**src/rtl/fpu_ss_multi_scoreboard.sv**
```systemverilog
// Per-core FP register scoreboard with per-register pending-write counters.
// Optional writeback forwarding is enabled by defining FPU_SS_SB_FWD_EN.
module fpu_ss_multi_scoreboard #(
    parameter int NB_CORES     = 8,
    parameter int NUM_REGS     = 32,
    parameter int CNT_W        = 2,
    parameter int MAX_INFLIGHT = 8,
    parameter int IN_ORDER_WB  = 0,
    localparam int CORE_W      = (NB_CORES > 1) ? $clog2(NB_CORES) : 1,
    localparam int REG_W       = $clog2(NUM_REGS),
    localparam int INF_W       = $clog2(MAX_INFLIGHT + 1)
) (
    input  logic                clk_i,
    input  logic                rst_ni,
    input  logic                disp_valid_i,
    output logic                disp_ready_o,
    input  logic [CORE_W-1:0]   disp_core_i,
    input  logic [3*REG_W-1:0]  disp_rs_i,
    input  logic [2:0]          disp_rs_use_i,
    input  logic [REG_W-1:0]    disp_rd_i,
    input  logic                disp_rd_fp_i,
    input  logic                fpu_wb_valid_i,
    input  logic [CORE_W-1:0]   fpu_wb_core_i,
    input  logic [REG_W-1:0]    fpu_wb_rd_i,
    input  logic                lsu_wb_valid_i,
    input  logic [CORE_W-1:0]   lsu_wb_core_i,
    input  logic [REG_W-1:0]    lsu_wb_rd_i,
    output logic [5:0]          fwd_sel_o,
    output logic [INF_W-1:0]    inflight_o,
    output logic                err_o
);

    localparam logic [CNT_W-1:0] CNT_MAX = '1;
    localparam logic [INF_W-1:0] INF_MAX = INF_W'(MAX_INFLIGHT);

    logic [CNT_W-1:0] cnt [NB_CORES][NUM_REGS];
    logic [INF_W-1:0] inflight_q;
    logic             err_q;

    logic [REG_W-1:0] rs_addr [3];
    logic [CNT_W-1:0] rs_cnt  [3];
    logic [2:0]       raw_haz;
    logic [5:0]       fwd_sel;
`ifdef FPU_SS_SB_FWD_EN
    logic [2:0]       rs_fpu_hit;
    logic [2:0]       rs_lsu_hit;
`endif
    logic [CNT_W-1:0] rd_cnt, fpu_cnt, lsu_cnt;
    logic             hazard, inc, same_tgt, fpu_ok, lsu_ok, err_set;

    always_comb begin
        raw_haz = '0;
        fwd_sel = '0;
`ifdef FPU_SS_SB_FWD_EN
        rs_fpu_hit = '0;
        rs_lsu_hit = '0;
`endif
        for (int i = 0; i < 3; i++) begin
            rs_addr[i] = disp_rs_i[i*REG_W +: REG_W];
            rs_cnt[i]  = cnt[disp_core_i][rs_addr[i]];
`ifdef FPU_SS_SB_FWD_EN
            rs_fpu_hit[i] = fpu_wb_valid_i && (fpu_wb_core_i == disp_core_i) && (fpu_wb_rd_i == rs_addr[i]);
            rs_lsu_hit[i] = lsu_wb_valid_i && (lsu_wb_core_i == disp_core_i) && (lsu_wb_rd_i == rs_addr[i]);
            // Only the last outstanding write can be forwarded, and only from a single source
            if (disp_rs_use_i[i] && (rs_cnt[i] != '0)) begin
                if ((rs_cnt[i] == CNT_W'(1)) && (rs_fpu_hit[i] ^ rs_lsu_hit[i]))
                    fwd_sel[2*i +: 2] = rs_fpu_hit[i] ? 2'b01 : 2'b10;
                else
                    raw_haz[i] = 1'b1;
            end
`else
            if (disp_rs_use_i[i] && (rs_cnt[i] != '0))
                raw_haz[i] = 1'b1;
`endif
        end
    end

    always_comb begin
        rd_cnt  = cnt[disp_core_i][disp_rd_i];
        hazard  = (|raw_haz)
               || (disp_rd_fp_i && (((IN_ORDER_WB == 0) && (rd_cnt != '0))
                                    || (rd_cnt == CNT_MAX)
                                    || (inflight_q == INF_MAX)));
        inc     = disp_valid_i && !hazard && disp_rd_fp_i;

        // Writebacks see the count before this cycle's dispatch increment
        fpu_cnt  = cnt[fpu_wb_core_i][fpu_wb_rd_i];
        lsu_cnt  = cnt[lsu_wb_core_i][lsu_wb_rd_i];
        same_tgt = fpu_wb_valid_i && lsu_wb_valid_i
                && (fpu_wb_core_i == lsu_wb_core_i) && (fpu_wb_rd_i == lsu_wb_rd_i);
        fpu_ok   = fpu_wb_valid_i && (fpu_cnt != '0);
        lsu_ok   = lsu_wb_valid_i && (same_tgt ? (fpu_cnt > CNT_W'(1)) : (lsu_cnt != '0));
        err_set  = (fpu_wb_valid_i && !fpu_ok) || (lsu_wb_valid_i && !lsu_ok);
    end

    assign disp_ready_o = !hazard;
    assign fwd_sel_o    = fwd_sel;
    assign inflight_o   = inflight_q;
    assign err_o        = err_q;

    always_ff @(posedge clk_i or negedge rst_ni) begin
        if (!rst_ni) begin
            for (int c = 0; c < NB_CORES; c++)
                for (int r = 0; r < NUM_REGS; r++)
                    cnt[c][r] <= '0;
            inflight_q <= '0;
            err_q      <= 1'b0;
        end else begin
            for (int c = 0; c < NB_CORES; c++)
                for (int r = 0; r < NUM_REGS; r++)
                    cnt[c][r] <= cnt[c][r]
                        + CNT_W'(inc    && (disp_core_i   == CORE_W'(c)) && (disp_rd_i   == REG_W'(r)))
                        - CNT_W'(fpu_ok && (fpu_wb_core_i == CORE_W'(c)) && (fpu_wb_rd_i == REG_W'(r)))
                        - CNT_W'(lsu_ok && (lsu_wb_core_i == CORE_W'(c)) && (lsu_wb_rd_i == REG_W'(r)));
            inflight_q <= inflight_q + INF_W'(inc) - INF_W'(fpu_ok) - INF_W'(lsu_ok);
            if (err_set)
                err_q <= 1'b1;
        end
    end

endmodule

```
**config.mk**
```make
export PLATFORM = asap7
export DESIGN_NAME = fpu_ss_multi_scoreboard
export DESIGN_NICKNAME = d
export VERILOG_FILES = /design/src/rtl/fpu_ss_multi_scoreboard.sv
export SDC_FILE = /design/constraint.sdc
export NUM_CORES = 2
export LEC_CHECK = 0
export BUFFER_PORTS_ARGS = -buffer_cell BUFx2_ASAP7_75t_R
export CORE_MARGIN = 1
export CORE_UTILIZATION = 30
export CORNER = BC
export DETAILED_ROUTE_END_ITERATION = 8
export PLACE_DENSITY = 0.45
export SLEW_MARGIN = 20
export SYNTH_ARGS = -nofsm -noshare
export SYNTH_HDL_FRONTEND = slang
export SYNTH_SLANG_ARGS = --single-unit
```
**constraint.sdc**
```tcl
# times in ps, capacitances in fF
create_clock -name clk_i -period 780 [get_ports clk_i]
set_input_delay 156 -clock clk_i [delete_from_list [all_inputs] [get_ports clk_i]]
set_output_delay 156 -clock clk_i [all_outputs]
set_load 2 [all_outputs]
```
==> flow_metrics.tcl <==
set metrics [dict create \
    post_synth_instance_area_um2 645 \
    whs_endpoint "cnt[511]" \
    postLayoutCoreUtil_pct 32.1 \
    reg2reg_from "cnt[280]" \
    fin_worst_skew_ps 10.8 \
    routedWlPerCell_um 5.02 \
    share_clk_of_total_power_pct 33.9 \
    worst-path-max-fanout 27 \
    finalNonFillerCells 5935 \
    grt_setup_unrepaired "no" \
    global_route.overflow_total 0 \
    wl_m2_mm 10.5 \
    holdBufCountCts 0 \
    grt_start_max_net_pins 118 \
    area_share_of_fa_ha_maj_cells_after_synthesis_pct 8.14 \
    finalSetupViolCount 0 \
    vias_per_cell 9.78 \
    dp.final_hpwl_mm 20.1 \
    layout_min_cycle_time_ps 749 \
    max_cap_violations 0 \
    synth_simple_gate_area_share_pct 27.8 \
    worst-r2r-cell-count 15 \
    crit_path_end_kind "primary output" \
    timing.setup.critical_path_class "in2out" \
    worstSkewPairLatency_ps 74 \
    antenna_cells 0 \
    critical_path_arrival_ps 593 \
    port-buffer-count 53 \
    placement.cell_area_um2 666 \
    num_rows 171 \
    pwr-share-comb_pct 31.9 \
    ctsHtreeMaxLevel 2 \
    cts.reportedPaths.clkPinSlew_ps 15 \
    final-hold-violation-count 0 \
    outcome "complete, no violations" \
    synth_cell_types 50 \
    die_w_um 48.4 \
    power_density_nw_per_um2 4710 \
    cp-start-kind "input pin" \
    xor_xnor_fraction_of_synth_area_pct 0.274 \
    avgSynthCellArea_um2 0.125 \
    tritoncts_clock_tree "built" \
    final_net_count 5787 \
    num_io_pins 60 \
    setup_total_negative_slack_ps 0 \
    synth.ff_latch_count 517 \
    period_share_pct 96.0 \
    synth_seq_area_share_pct 30.4 \
    maxSlewHeadroom_pct 16.2 \
    hold_path_depth 1 \
    drt_iter0_drc 1468 \
    post_cts.resized_instances 0 \
    area_delta_synth_final_pct 6.26 \
    power.share.switching_pct 37.8 \
    design_area_um2 685 \
    antenna_violating_nets_post_route 0 \
    setup_buffers_after_cts 0 \
    fmax_mhz 1340 \
    timing.rr.end "cnt[18]" \
    synth_compound_gate_area_share_pct 24.1 \
    clock_root_buffer_master "BUFx16f_ASAP7_75t_R" \
    placedCellCount 5872 \
    drive_above_1_share_pct 23.1 \
    globalplace.congestion 0.660 \
    synth_comb_area_leader "simple AND/OR/NAND/NOR gates" \
    m3_wl_mm 14.0 \
    drt_drc 0 \
    total_leakage_power_nw 389 \
    floorplan.die.height_um 48.4 \
    p_seq_share_pct 34.3 \
    dpl_worst_slack_ps 59.6 \
    r2r_slack_ps 253 \
    coreArea_um2 2140 \
    setup_slack_ps 31.3 \
    most-common-layout-cells "INVx1_ASAP7_75t_R (551), NAND2x1_ASAP7_75t_R (537), DFFASRHQNx1_ASAP7_75t_R (517), TIEHIx1_ASAP7_75t_R (517), OA211x2_ASAP7_75t_R (416)" \
    timing.hold.worst.start "cnt[511]" \
    max_slew.worst_pin.slew_ps 268 \
    via_count_of_the_first_global_routing_pass 45900 \
    ir_worst_vdd_uv 2330 \
    drt_pass1_iterations 7 \
    clock_sinks 517 \
    layout_commonest_cell "INVx1_ASAP7_75t_R" \
    number_of_warnings_issued_by_yosys 1 \
    groute.usage.overall_pct 14.8 \
    layout.filler_cells 10500 \
    via_count 58100 \
    fp.dieArea_um2 2340 \
    detailroute.wirelength.m4_mm 4.22 \
    drv_slew 0 \
    detail_route.wirelength_mm 29.8 \
    internal_dissipation_mw 2.01 \
    clk_path_buf_depth 3 \
    critical_path_required_ps 624 \
    syn-instance-count 5171 \
    switchingPower_mw 1.22 \
    initial_core_util_pct 30.2 \
    min_path_type "reg2reg" \
    grt_first_pass_wirelength_mm 38.8 \
    cts_made_buffers 34 \
]
## worst max-delay path by stage
stage | cells after the start | endpoint | from | slack [ps]
after floorplan | 22 | inflight_o[3] | lsu_wb_core_i[0] | 146
final | 13 | disp_ready_o | disp_core_i[0] | 31
after global routing | 13 | disp_ready_o | disp_core_i[0] | 41
after global placement | 17 | cnt[464] | lsu_wb_core_i[0] | 48
after CTS | 13 | disp_ready_o | disp_core_i[0] | 66
after detailed placement | 17 | cnt[464] | lsu_wb_core_i[0] | 60
## power by group through the flow
stage | registers, mW | clock network [mW] | logic, mW
final | 1.11 | 1.09 | 1.03
after global routing | 1.11 | 1.13 | 1.05
after CTS | 1.10 | 1.10 | 1.01
after detailed placement | 1.12 | 0 | 1.00
after global placement | 1.12 | 0 | 1.00
after floorplan | 1.09 | 0 | 0.807
## layer usage
layer	up-vias	share of wire [%]	GRT usage (%)
M1	17100	-	-
M2	34700	35	33.8
M3	5652	47	29.2
M4	511	14	6.11
M5	15	3.3	3.19
M6	0	0.12	0.0580
M7	-	0	0
## synth_stat cells (all sizes together)
cell	n	share of area, %
INV	557	3.8
AO222	1	0.027
OR3	310	4.2
AOI21	11	0.20
OAI22	15	0.34
NOR3	5	0.14
AND4	16	0.25
XOR2	1	0.025
TIEHI	1	0.0068
AO33	3	0.068
OR2	83	1.1
NOR2	253	3.4
OA31	5	0.17
AO32	46	0.83
OR4	57	0.90
NAND3	11	0.36
OA211	416	7.5
XNOR2	10	0.25
AO221	26	0.59
OA22	10	0.23
AO21	310	4.2
AO22	37	0.76
TIELO	1	0.0068
BUF	462	5.5
FA	257	8.1
AND5	2	0.036
OA222	9	0.24
AOI221	15	0.47
AOI211	24	0.65
OA33	5	0.11
OA221	1	0.036
NAND2	541	7.4
AND2	327	4.4
AOI22	24	0.54
AO211	5	0.18
OR5	22	0.40
OAI21	293	5.3
OA21	101	1.6
DFFASRHQN	517	30
AND3	381	5.2
## cells by family after synthesis
kind of cell,count (synthesis)
buffers and inverters,1019
XOR/XNOR,11
adder cells (fa/ha/maj),257
other,2
flip-flops,517
AO/OA/AOI/OAI,1357
AND/OR/NAND/NOR,2008
## registers in the layout (all words and copies together) (netlist names)
signal / cells
err_o: 1
inflight_o: 4
cnt: 512
## critical path, stage by stage
cell and delay, ps:
BUFx4_ASAP7_75t_R 27, INVx3_ASAP7_75t_R 61, BUFx3_ASAP7_75t_R 43, AO21x1_ASAP7_75t_R 20
AO22x1_ASAP7_75t_R 25, AOI211x1_ASAP7_75t_R 24, OR3x1_ASAP7_75t_R 27, OA211x2_ASAP7_75t_R 25
OA211x2_ASAP7_75t_R 24, OA31x2_ASAP7_75t_R 18, OR5x1_ASAP7_75t_R 51, NOR2x1_ASAP7_75t_R 14
BUFx2_ASAP7_75t_R 18
## per-stage QoR
step / power [mW] / hold slack, ps
after CTS: 3.21 / 38.6
after global routing: 3.29 / 40.8
after detailed placement: 2.13 / 38.3
after floorplan: 1.90 / 35.8
after global placement: 2.13 / 37.4
final: 3.23 / 38.4
## cell type report
cell class              instances  area [µm²]  share of cell area (%)
clock inverters                11        1.24                   0.181
repair buffers                216        21.7                    3.16
tie cells                     523        22.9                    3.34
inverters                     557        24.5                    3.57
clock buffers                  50        17.2                    2.52
flip-flops and latches        517         196                    28.6
multi-input cells            3633         389                    56.8
well taps                     428        12.5                    1.82
Note: power is estimated with default switching activity, not from simulation.
